**config.mk**
```make
export PLATFORM = asap7
export DESIGN_NAME = ifetch
export DESIGN_NICKNAME = d
export VERILOG_FILES = /design/src/rtl/cpu_pkg.sv /design/src/rtl/ifetch_fifo.sv /design/src/rtl/ifetch.sv
export SDC_FILE = /design/constraint.sdc
export NUM_CORES = 1
export LEC_CHECK = 0
export BUFFER_PORTS_ARGS = -buffer_cell BUFx2_ASAP7_75t_R
export CAP_MARGIN = 10
export CORE_UTILIZATION = 35
export CORNER = BC
export CTS_CLUSTER_DIAMETER = 15
export CTS_CLUSTER_SIZE = 16
export DETAILED_ROUTE_END_ITERATION = 16
export SLEW_MARGIN = 20
export SYNTH_ARGS = -nofsm -noshare
export SYNTH_HDL_FRONTEND = slang
export SYNTH_SLANG_ARGS = --single-unit
```
**constraint.sdc**
```tcl
# times in ps, capacitances in fF
create_clock -name clock -period 240 [get_ports clock]
set_clock_uncertainty 20 [all_clocks]
set_input_delay 24 -clock clock [delete_from_list [all_inputs] [get_ports clock]]
set_output_delay 24 -clock clock [all_outputs]
set_load 5 [all_outputs]
```
**src/rtl/cpu_pkg.sv**
```systemverilog
// Shared fetch-path types and constants.
package cpu_pkg;

    localparam logic [31:0] RESET_PC_DEFAULT = 32'hBFC0_0000;

    typedef struct packed {
        logic [31:0] pc;
        logic [31:0] word;
    } fetch_entry_t;

endpackage

```
**src/rtl/ifetch_fifo.sv**
```systemverilog
// Show-ahead instruction buffer; flush wins over push and pop in the same cycle.
module ifetch_fifo
    import cpu_pkg::*;
#(
    parameter int unsigned DEPTH = 4,
    localparam int unsigned CW = $clog2(DEPTH) + 1
) (
    input  logic         clock,
    input  logic         reset_n,
    input  logic         push,
    input  fetch_entry_t din,
    input  logic         pop,
    input  logic         flush,
    output fetch_entry_t head,
    output logic [CW-1:0] count,
    output logic         empty,
    output logic         full
);

    localparam int unsigned AW = $clog2(DEPTH);

    fetch_entry_t  r_mem [DEPTH];
    logic [AW-1:0] r_wr_ptr;
    logic [AW-1:0] r_rd_ptr;
    logic [CW-1:0] r_count;
    logic          w_push;
    logic          w_pop;

    assign w_push = push && !flush;
    assign w_pop  = pop && !flush && (r_count != '0);

    always_ff @(posedge clock or negedge reset_n) begin
        if (!reset_n) begin
            r_wr_ptr <= '0;
            r_rd_ptr <= '0;
            r_count  <= '0;
        end else if (flush) begin
            r_wr_ptr <= '0;
            r_rd_ptr <= '0;
            r_count  <= '0;
        end else begin
            if (w_push) r_wr_ptr <= r_wr_ptr + AW'(1);
            if (w_pop)  r_rd_ptr <= r_rd_ptr + AW'(1);
            if (w_push && !w_pop)      r_count <= r_count + CW'(1);
            else if (!w_push && w_pop) r_count <= r_count - CW'(1);
        end
    end

    always_ff @(posedge clock) begin
        if (w_push) r_mem[r_wr_ptr] <= din;
    end

    assign head  = r_mem[r_rd_ptr];
    assign count = r_count;
    assign empty = (r_count == '0);
    assign full  = (r_count == CW'(DEPTH));

endmodule

```
**src/rtl/ifetch.sv**
```systemverilog
// Instruction fetch: credit-limited sequential imem reads, in-order response buffering, redirect with wrong-path drop.
module ifetch
    import cpu_pkg::*;
#(
    parameter logic [31:0] RESET_PC   = RESET_PC_DEFAULT,
    parameter int unsigned FIFO_DEPTH = 4
) (
    input  logic        clock,
    input  logic        reset_n,
    output logic        imem_req,
    output logic [31:0] imem_addr,
    input  logic        imem_ack,
    input  logic        imem_rvalid,
    input  logic [31:0] imem_rdata,
    input  logic        redirect_valid,
    input  logic [31:0] redirect_pc,
    output logic [31:0] pc,
    output logic [31:0] inst_word,
    output logic        inst_valid,
    input  logic        inst_ready
);

    localparam int unsigned CW = $clog2(FIFO_DEPTH) + 1;
    localparam logic [CW:0] DEPTH_W = (CW+1)'(FIFO_DEPTH);

    logic [31:0]   r_fetch_pc;
    logic [31:0]   r_resp_pc;
    logic [CW-1:0] r_inflight;
    logic [CW-1:0] r_drop_cnt;
    logic          r_running;

    logic [31:0]   w_target;
    logic [CW:0]   w_occ;
    logic          w_ack;
    logic          w_push;
    logic          w_pop;
    logic [CW-1:0] w_inflight_nxt;
    logic [CW-1:0] w_count;
    logic          w_empty;
    logic          w_full;
    fetch_entry_t  w_entry;
    fetch_entry_t  w_head;

    assign w_target = redirect_pc & 32'hFFFF_FFFC;
    assign w_occ    = {1'b0, r_inflight} + {1'b0, w_count};

    // Credits cover both queued and outstanding words, so a response always has a free slot.
    assign imem_req  = r_running && !redirect_valid && (w_occ < DEPTH_W);
    assign imem_addr = r_fetch_pc;
    assign w_ack     = imem_req && imem_ack;

    assign w_push  = imem_rvalid && !redirect_valid && (r_drop_cnt == '0);
    assign w_entry = {r_resp_pc, imem_rdata};

    always_comb begin
        w_inflight_nxt = r_inflight;
        if (w_ack && !imem_rvalid)      w_inflight_nxt = r_inflight + CW'(1);
        else if (!w_ack && imem_rvalid) w_inflight_nxt = r_inflight - CW'(1);
    end

    always_ff @(posedge clock or negedge reset_n) begin
        if (!reset_n) begin
            r_fetch_pc <= RESET_PC;
            r_resp_pc  <= RESET_PC;
            r_inflight <= '0;
            r_drop_cnt <= '0;
            r_running  <= 1'b0;
        end else begin
            assert (!(w_push && w_full));
            r_running  <= 1'b1;
            r_inflight <= w_inflight_nxt;
            if (redirect_valid) begin
                r_fetch_pc <= w_target;
                r_resp_pc  <= w_target;
                r_drop_cnt <= w_inflight_nxt;
            end else begin
                if (w_ack)  r_fetch_pc <= r_fetch_pc + 32'd4;
                if (w_push) r_resp_pc  <= r_resp_pc + 32'd4;
                if (imem_rvalid && (r_drop_cnt != '0)) r_drop_cnt <= r_drop_cnt - CW'(1);
            end
        end
    end

    ifetch_fifo #(
        .DEPTH (FIFO_DEPTH)
    ) u_fifo (
        .clock   (clock),
        .reset_n (reset_n),
        .push    (w_push),
        .din     (w_entry),
        .pop     (w_pop),
        .flush   (redirect_valid),
        .head    (w_head),
        .count   (w_count),
        .empty   (w_empty),
        .full    (w_full)
    );

    assign inst_valid = !w_empty && !redirect_valid;
    assign w_pop      = inst_valid && inst_ready;
    assign pc         = inst_valid ? w_head.pc   : '0;
    assign inst_word  = inst_valid ? w_head.word : '0;

endmodule

```
==> results.ini, run 1 <==
[final_layout]
drive_gt1_frac=0.4924
stdcell_area_sq_um=303.9
nets=2505
diodes=0
area_growth_pct=29.91

[setup_path]
worst-path-buf-inv=3
critPathTopFamily=compound AO/OA/AOI/OAI gates
end_kind=output pin
cp_slowest_stage_delay_ps=47
path_cells=BUFx3 > BUFx6f > OA211x2 > OA21x2 > BUFx3
crit_type=reg -> out
cp_data_required_time_ps=196
crit_path_max_fanout=28
cpMostUsedCell=BUFx3
cp_slowest_cell=DFFASRHQNx1
worstSetupStartpointType=flop
worstPathArrival_ps=254

[yosys]
ys_warn_count=1
ys_seq_elements=322
syn_inst=1802
synth_most_common_cell=DFFHQNx1
yosys-top-cells-count=DFFHQNx1 (248), NAND2x1 (200), INVx1 (175)
ys_types=39
syn-mean-instance-area_sq_um=0.1298
synthTopCellsByArea=DFFHQNx1 (31%), DFFASRHQNx1 (12%), NAND2x1 (7.5%)
synth_top_area_cell=DFFHQNx1
synth_seq_area_share=0.4291
synthArstFlopShare=0.2298
yosysTopAreaCellShare=0.3091
ys.flop_type=DFFHQNx1
synthesis.area_sq_um=233.9

[sta]
rsz0062_at_grt=true
fin_crit_sh=1.243
setup_viol=65
worst_pin_slew_ps=122.9
slew_headroom=0.6160
fmax_mhz=3353
period_minus_slack_ps=298.2
hold_violations=0
drv_slew=0
postLayoutSetupSlackWorst_ps=-58.22

[min_path]
hold_class=in -> reg

[place]
place_ws_ps=7.161
io_buffer_count=161
dp_hpwl_um=3743
gp_congestion=0.5683
placed_cell_area_sq_um=258.8

[die]
io_pins=168
core_sq_um=662.1
start_util=0.3533
die_h_um=27.85
dieArea_sq_um=775.7
die_w_um=27.85
rows=95

[route]
wirelength_um=5849
vias=18510
drc_errors=0
drt_first_pass_iters=4
wirelength_m2_um=2302
drtAntennaViolNets=0
wl_m3_um=2881
drtIter0Drc=377
wl_per_cell_um=2.183
wl_m4_um=547
via_per_inst=6.908

[status]
status=finished with violations
violations=setup timing

[clock_network]
cts_tree=done
cts_buffer_depth=3
cts_buffers=24
cts.reportedPaths.clkPinSlew_ps=13
clock_sinks=322
clk_latency_ps=74
h-tree-depth=1
cts_root_buffer=BUFx8

[power]
leakage_nw=212.4
p_per_area_nw_per_um2=27530
ir_drop_mv=10.52

[run]
cap_viol_max_count=0

[global_route]
grt_pass1_wl_um=8861
grt_usage=0.08760
grt_max_degree=62
grt_overflow=0
grt_pass1_vias=16840

## state kept, by name, indices dropped and copies added (netlist names)
name	count
imem_addr	30
r_drop_cnt	3
r_inflight	3
r_resp_pc	30
r_running	1
u_fifo.count	3
u_fifo.r_mem	248
u_fifo.r_rd_ptr	2
u_fifo.r_wr_ptr	2
## power by group
| group | internal (mW) | switching (mW) | leakage, nW |
|---|---|---|---|
| Combinational | 2.13 | 1.77 | 159 |
| Sequential | 2.53 | 0.259 | 45.6 |
| Clock | 0.909 | 0.773 | 7.97 |
## metal layers
metal,vias to the layer above,share of wire,global-route usage
M5,0,0.020,0.01142
M7,-,0,0
M2,10210,0.39,0.2075
M1,7186,-,-
M3,994,0.49,0.1845
M6,0,0,0
M4,113,0.094,0.02111
## logic make-up (layout without fill, tap and decap cells)
| family | count (synthesis) | count (layout) | synth area share |
|---|---|---|---|
| other | 2 | 79 | 0.0003740 |
| adder cells (fa/ha/maj) | 3 | 3 | 0.001995 |
| flip-flops | 322 | 322 | 0.4291 |
| buffers and inverters | 328 | 890 | 0.08140 |
| AO/OA/AOI/OAI | 549 | 549 | 0.2463 |
| AND/OR/NAND/NOR | 562 | 562 | 0.2162 |
| XOR/XNOR | 36 | 36 | 0.02474 |
## path summary, 6_finish.rpt
path	startpoint	end	slack (ps)	cells after the start
max	u_fifo.r_rd_ptr[1]	inst_word[11]	-58	5
max in group asynchronous	reset_n	r_resp_pc[22]	118	7
max reg2reg	r_resp_pc[15]	r_resp_pc[25]	-0.1	7
min reg2reg	u_fifo.r_mem[2][37]	u_fifo.r_mem[2][37]	16	1
min	redirect_pc[26]	r_resp_pc[26]	5	7
min in group asynchronous	reset_n	r_inflight[0]	13	8
## repair_timing
item / 4_1_cts / 5_1_grt
setup buffers: 9 / 4
endpoints found under the hold margin: 246 / 0
hold buffers: 355 / 0
pin swaps: 8 / 18
resized for setup: 141 / 112
endpoints found under the setup margin: 66 / 78
gates cloned: 3 / 15
## worst register-to-register path, stage delays in order (launching register included)
cell and delay, ps:
DFFASRHQNx1 44, OR4x1 36, OR4x1 31, BUFx6f 17, BUFx6f 15, OR3x1 23, XOR2x2 24, AO21x1 13
## cells in the final DEF, fill, tap and decap left out, drive strengths merged
master,netlist,layout
AO21,175,175
NOR3,2,2
BUF,153,712
NOR2,79,79
OA21,138,138
OR4,34,34
NAND3,1,1
FA,1,1
AOI21,62,62
OR3,41,41
AND4,11,11
OAI21,18,18
AO32,8,8
AO221,7,7
OR2,20,20
OAI22,1,1
AND2,145,145
MAJ,2,2
AND3,11,11
NAND2,200,200
AO22,6,6
DFFHQN,248,248
TIEHI,1,75
INV,175,176
XNOR2,23,23
AND5,3,3
AOI211,3,3
AO222,1,1
OR5,15,15
CKINVDC,0,2
XOR2,13,13
OA31,1,1
TIELO,1,4
OA211,129,129
DFFASRHQN,74,74
## per-stage QoR
| step | util | total power [mW] | hold slack [ps] | setup TNS (ps) | cells |
|---|---|---|---|---|---|
| finish | 0.4590 | 8.367 | 5.443 | -2830 | 2679 |
| global route | 0.4590 | 8.602 | 3.347 | -3282 | 2679 |
| CTS | 0.4510 | 8.044 | 1.033 | -2881 | 2662 |
| detailed placement | 0.3909 | 5.944 | 16.48 | 0 | 2262 |
| global placement | 0.3909 | 5.924 | 16.15 | 0 | 2262 |
| floorplan | - | 5.301 | -21.79 | -23.31 | 1879 |
## cell type report
class / count / area (sq um)
Fill cell: 3161 / 358.2
Multi-Input combinational cell: 1150 / 115.1
Sequential cell: 322 / 100.4
Timing Repair Buffer: 682 / 61.89
Clock buffer: 30 / 7.698
Inverter: 175 / 7.669
Tap cell: 238 / 6.940
Tie cell: 79 / 3.455
Clock inverter: 3 / 0.7873
Power figures use the tool's default switching activity.
==> run 2: changes to the inputs <==
--- a/config.mk
+++ b/config.mk
@@ -12,6 +12,7 @@
 export CTS_CLUSTER_DIAMETER = 15
 export CTS_CLUSTER_SIZE = 16
 export DETAILED_ROUTE_END_ITERATION = 16
+export SETUP_SLACK_MARGIN = 20.0
 export SLEW_MARGIN = 20
 export SYNTH_ARGS = -nofsm -noshare
 export SYNTH_HDL_FRONTEND = slang
==> run 2 against run 1 <==
The run still ends with setup timing unresolved. Worst setup slack improved by 1.7 ps. Die area did not move. Sequential power rose by 2%. Hold slack got worse by 1.3 ps. Final cell count rose by 3.1%. First-iteration DRC count rose by 12%. Largest cell class unchanged. Largest power group unchanged.
==> results.ini, run 2 (synthesis gave the netlist of run 1 again) <==
[die]
core_sq_um=662.1  ; unchanged
rows=95  ; unchanged
start_util=0.3533  ; unchanged
die_w_um=27.85  ; unchanged
die_h_um=27.85  ; unchanged
dieArea_sq_um=775.7  ; unchanged
io_pins=168  ; unchanged

[place]
io_buffer_count=161  ; unchanged
dpl.cell_count=2257  ; -0.22%
placed_cell_area_sq_um=262.5  ; +1.4%
gp_congestion=0.5515  ; -3.0%
dp_hpwl_um=3758  ; +0.41%

[final_layout]
area_growth_pct=41.98
nets=2590  ; +3.4%
register_area_sq_um=100.4  ; unchanged
regMostFlops=u_fifo.r_mem
multi_input_area_sq_um=125.9  ; +9.4%
fillers=3054  ; -3.4%
stdcell_area_sq_um=332.1  ; +9.3%
fin_util=0.5016  ; +0.04263
final_cell_mix=BUFx2 (443), DFFHQNx1 (248), AO21x1 (174)
layout_commonest_cell=BUFx2
layoutNonFillerInstCount=2763  ; +3.1%
diodes=0  ; unchanged
drive_gt1_frac=0.5473  ; +0.05491
largest_reg_flops=248  ; unchanged

[global_route]
grt_overflow=0  ; unchanged
grt_max_degree=61  ; -1.6%
grt_pass1_wl_um=9280  ; +4.7%
grt_usage=0.09266  ; +0.005060
grt_pass1_vias=17440  ; +3.5%

[clock_network]
h-tree-depth=1  ; unchanged
cts_buffer_depth=3  ; unchanged
clock_sinks=322  ; unchanged
cts.reportedPaths.clkPinSlew_ps=12  ; about the same
cts_root_buffer=BUFx8
cts_tree=done
cts_buffers=24  ; unchanged
clk_latency_ps=75  ; about the same

[sta]
setup_viol=72  ; +11%
fin_crit_sh=1.236  ; -0.006921
hold_violations=0  ; unchanged
slew_headroom=0.4459  ; -0.1701
postLayoutSetupSlackWorst_ps=-56.56  ; +1.661 ps
worst_pin_slew_ps=177.3  ; +54.45 ps
drv_slew=0  ; unchanged
period_minus_slack_ps=296.6  ; -1.661 ps
fmax_mhz=3372  ; +0.56%
rsz0062_at_grt=true

[route]
via_per_inst=6.967  ; +0.85%
drtAntennaViolNets=0  ; unchanged
wirelength_um=6500  ; +11%
wirelength_m2_um=2504  ; +8.8%
wl_m4_um=600  ; +9.7%
drtIter0Drc=421  ; +12%
drc_errors=0  ; unchanged
drt_first_pass_iters=4  ; unchanged
wl_m3_um=3274  ; +14%
vias=19250  ; +4.0%
wl_per_cell_um=2.353  ; +7.8%

[run]
cap_viol_max_count=0  ; unchanged

[status]
status=finished with violations
violations=setup timing

[setup_path]
cp_data_required_time_ps=196  ; about the same
worstSetupStartpointType=flop
crit_type=reg -> out
worstPathArrival_ps=253  ; -2 ps
end_kind=output pin
crit_path_max_fanout=32  ; +14%

[min_path]
hold_class=in -> reg

[power]
leakage_nw=254.7  ; +20%
ir_drop_mv=12.31  ; +17%
p_per_area_nw_per_um2=27040  ; -1.8%

==> run 2: cell type report <==
class,instances,area share
tap,238,0.02090
sequential,322,0.3022
timing repair buffer,763,0.2378
inverter,175,0.02331
clock buffer,31,0.02524
tie,79,0.01040
clock inverter,1,0.001054
multi-input combinational,1154,0.3791
==> run 2: per-layer routing <==
layer | track usage | share of wire | vias to the layer above
M1 | - | - | 7360
M2 | 0.2191 | 0.39 | 10730
M3 | 0.1968 | 0.50 | 1061
M4 | 0.02056 | 0.092 | 102
M5 | 0.01226 | 0.018 | 0
M6 | 0 | 0 | 0
M7 | 0 | 0 | -
==> run 2: what timing repair did <==
item / in CTS / in global routing
gates cloned: 19 / 37
endpoints found under the setup margin: 222 / 350
setup buffers: 41 / 36
gates resized for setup: 299 / 228
endpoints found under the hold margin: 273 / 0
hold buffers: 341 / 0
pin swaps: 96 / 82
==> run 2: power breakdown <==
part	switching (mW)	leakage [nW]	internal [mW]
combinational	1.92	201	2.48
clock	0.760	8.42	0.982
sequential	0.316	45.6	2.53
==> run 2: stage by stage <==
step	TNS, ps	hold slack (ps)	power (mW)	setup slack [ps]
after floorplan	-21.46	-21.79	5.313	-8.306
after global placement	0	16.14	5.977	7.309
after detailed placement	0	16.48	6.000	7.327
after CTS	-2923	0.2216	8.584	-50.43
after global routing	-3704	2.037	9.220	-64.94
final	-3021	4.161	8.982	-56.56
==> run 2: worst paths after layout <==
kind / slack (ps) / end / cells past startpoint / start
setup / recovery: -57 / inst_word[8] / 5 / u_fifo.r_rd_ptr[1]
hold / removal: 4 / r_drop_cnt[2] / 6 / imem_rvalid
setup reg to reg: -7 / imem_addr[9] / 10 / u_fifo.count[0]
hold reg to reg: 16 / u_fifo.r_mem[0][36] / 1 / u_fifo.r_mem[0][36]
max in group asynchronous: 119 / imem_addr[26] / 9 / reset_n
min in group asynchronous: 15 / imem_addr[29] / 8 / reset_n
==> run 2: worst max-delay path, cell delays in order (launching register included) <==
cell,delay [ps]
DFFASRHQNx1,51
INVx2,14
BUFx12f,16
OA211x2,45
OA21x2,19
BUFx4f,16
==> run 3: changes to the inputs <==
--- a/config.mk
+++ b/config.mk
@@ -7,13 +7,14 @@
 export LEC_CHECK = 0
 export BUFFER_PORTS_ARGS = -buffer_cell BUFx2_ASAP7_75t_R
 export CAP_MARGIN = 10
-export CORE_UTILIZATION = 35
+export CORE_UTILIZATION = 54
 export CORNER = BC
 export CTS_CLUSTER_DIAMETER = 15
 export CTS_CLUSTER_SIZE = 16
 export DETAILED_ROUTE_END_ITERATION = 16
+export PLACE_DENSITY = 0.78
+export RECOVER_POWER = 25
 export SETUP_SLACK_MARGIN = 20.0
-export SLEW_MARGIN = 20
 export SYNTH_ARGS = -nofsm -noshare
 export SYNTH_HDL_FRONTEND = slang
 export SYNTH_SLANG_ARGS = --single-unit
==> run 3 against run 2 <==
The flow still finishes with violations (setup timing). Sequential cell count is the same. Clock power shrank 33%. Sequential share of layout area grew 2.5 points. Critical path depth grew 2. Register-to-register slack lost 10 ps. Combinational power shrank 4.8%. Routed wire length shrank 6.2%. Worst setup slack gained 1.3 ps. Largest cell class unchanged. Highest routed layer unchanged.
==> results.ini, run 3 (synthesis gave the netlist of run 1 again) <==
[status]
status=finished with violations
violations=setup timing

[final_layout]
nets=2534  ; -2.2%
final_cell_mix=BUFx2 (447), DFFHQNx1 (248), NAND2x1 (196)
register_area_sq_um=100.4  ; unchanged
area_growth_pct=31.16
regMostFlops=u_fifo.r_mem
fin_util=0.7211  ; +0.2195
largest_reg_flops=248  ; unchanged
multi_input_area_sq_um=118.8  ; -5.6%
layoutNonFillerInstCount=2623  ; -5.1%
drive_gt1_frac=0.5042  ; -0.04308
diodes=0  ; unchanged
fillers=1779  ; -42%
layout_commonest_cell=BUFx2

[sta]
drv_slew=0  ; unchanged
worst_pin_slew_ps=170.7  ; -6.632 ps
fmax_mhz=3387  ; +0.45%
holdWs_ps=5.154  ; +0.9936 ps
period_minus_slack_ps=295.2  ; -1.314 ps
fin_crit_sh=1.230  ; -0.005474
timing.setup.tns_ps=-3498  ; -477.1 ps
slew_headroom=0.4666  ; +0.02073
postLayoutSetupSlackWorst_ps=-55.24  ; +1.314 ps
setup_viol=119  ; +65%
hold_violations=0  ; unchanged
rsz0062_at_grt=true

[setup_path]
path_cells=BUFx6f > BUFx12f > BUFx12f > NAND2x1 > OA211x2 > OA21x2 > BUFx6f
worstSetupStartpointType=flop
crit_path_max_fanout=7  ; -78%
cp_data_required_time_ps=196  ; about the same
critPathTopFamily=buffers and inverters
cp_slowest_cell=DFFASRHQNx1
end_kind=output pin
crit_type=reg -> out
reg2regPathDepth=6  ; -4
worstPathArrival_ps=251  ; about the same
worst-path-buf-inv=4  ; +1
cp_slowest_stage_delay_ps=47  ; -4 ps
critical_path_depth=7  ; +2

[route]
drtIter0Drc=453  ; +7.6%
drtAntennaViolNets=0  ; unchanged
via_per_inst=7.377  ; +5.9%
drc_errors=0  ; unchanged
wl_per_cell_um=2.324  ; -1.2%
drt_first_pass_iters=4  ; unchanged
vias=19350  ; +0.52%
wirelength_um=6095  ; -6.2%

[clock_network]
clk_latency_ps=76  ; about the same
clock_sinks=322  ; unchanged
cts_buffers=24  ; unchanged
h-tree-depth=1  ; unchanged
cts_tree=done
cts.reportedPaths.clkPinSlew_ps=17  ; +5 ps
cts_root_buffer=BUFx4
cts_buffer_depth=3  ; unchanged

[min_path]
hold_class=in -> reg
min_path_cells=7  ; +1

[die]
core_sq_um=425.5  ; -36%
die_h_um=22.81  ; -18%
io_pins=168  ; unchanged
dieArea_sq_um=520.4  ; -33%
rows=76  ; -20%
die_w_um=22.81  ; -18%
start_util=0.5498  ; +0.1964

[global_route]
grt_pass1_wl_um=9073  ; -2.2%
grt_overflow=0  ; unchanged
grt_pass1_vias=17540  ; +0.59%
grt_usage=0.1309  ; +0.03820
grt_max_degree=66  ; +8.2%

[power]
p_clk_frac=0.142  ; -0.052
leakage_nw=221.8  ; -13%
p_per_area_nw_per_um2=26520  ; -1.9%
switchingPower_mw=2.787  ; -7.0%
internal_power_mw=5.349  ; -11%
pwr-share-seq=0.343  ; +0.027
swShare=0.3426  ; +0.008972
ir_drop_mv=12.13  ; -1.4%
p_comb_frac=0.515  ; +0.025

[place]
gp_congestion=0.5821  ; +5.5%
place_ws_ps=8.849  ; +1.521 ps
io_buffer_count=161  ; unchanged
dp_hpwl_um=3457  ; -8.0%
dpl.cell_count=2166  ; -4.0%

[run]
cap_viol_max_count=0  ; unchanged

==> run 3: cell types whose count changed in the layout (fill, tap and decap cells not counted), sizes merged <==
cell,before,now
AND3,12,11
BUF,794,742
NOR2,79,80
OR2,22,20
==> run 3: timing repair <==
action	in CTS	in global routing
endpoints found under the setup margin	179	142
pin swaps	48	36
endpoints found under the hold margin	274	0
setup buffers	26	23
hold buffers	344	0
gates resized for setup	262	90
cloned	21	9
==> run 3: final timing paths <==
check                               startpoint                   to  slack (ps)
min reg2reg                u_fifo.r_mem[0][46]  u_fifo.r_mem[0][46]          17
max                         u_fifo.r_rd_ptr[0]                pc[3]         -55
min                             redirect_valid        imem_addr[31]           5
max reg2reg                      r_drop_cnt[2]   u_fifo.r_mem[1][2]         -17
min in group asynchronous              reset_n        imem_addr[30]          17
max in group asynchronous              reset_n        r_resp_pc[24]         112
==> run 3: power groups by stage <==
| stage | sequential, mW | combinational [mW] | clock [mW] |
|---|---|---|---|
| 2_1_floorplan | 2.83 | 2.48 | 0 |
| 3_3_place_gp | 2.84 | 3.06 | 0 |
| 3_5_place_dp | 2.85 | 3.08 | 0 |
| 4_1_cts | 2.78 | 3.93 | 1.16 |
| 5_1_grt | 2.80 | 4.32 | 1.21 |
| 6_report | 2.79 | 4.19 | 1.16 |
==> run 3: worst min-delay path: cells and delay by family <==
family	cells	cell delay (ps)
and+or+nand+nor	2	31
AOI/OAI and AO/OA	2	20
buffers and inverters	3	38
==> run 3: cell type report <==
class,instances,area share
Clock inverter,1,0.001236
Inverter,175,0.02547
Tap cell,152,0.01445
Multi-Input combinational cell,1152,0.3873
Timing Repair Buffer,709,0.2177
Clock buffer,33,0.01544
Tie cell,79,0.01126
Sequential cell,322,0.3271
==> run 3: routing by layer <==
metal  up-vias  GRT usage  wire length [um]
M3        1630     0.2743              3066
M4         191    0.02919               809
M1        7249          -                 -
M2       10280     0.3030              2033
M5           0    0.02959               184
M7           -          0                 0
M6           0          0                 0
==> run 3: per-stage QoR <==
stage / area, sq um / total power, mW
floorplan: 244.2 / 5.313
global placement: 259.2 / 5.895
detailed placement: 259.2 / 5.927
CTS: 302.2 / 7.869
global route: 306.8 / 8.328
finish: 306.8 / 8.137
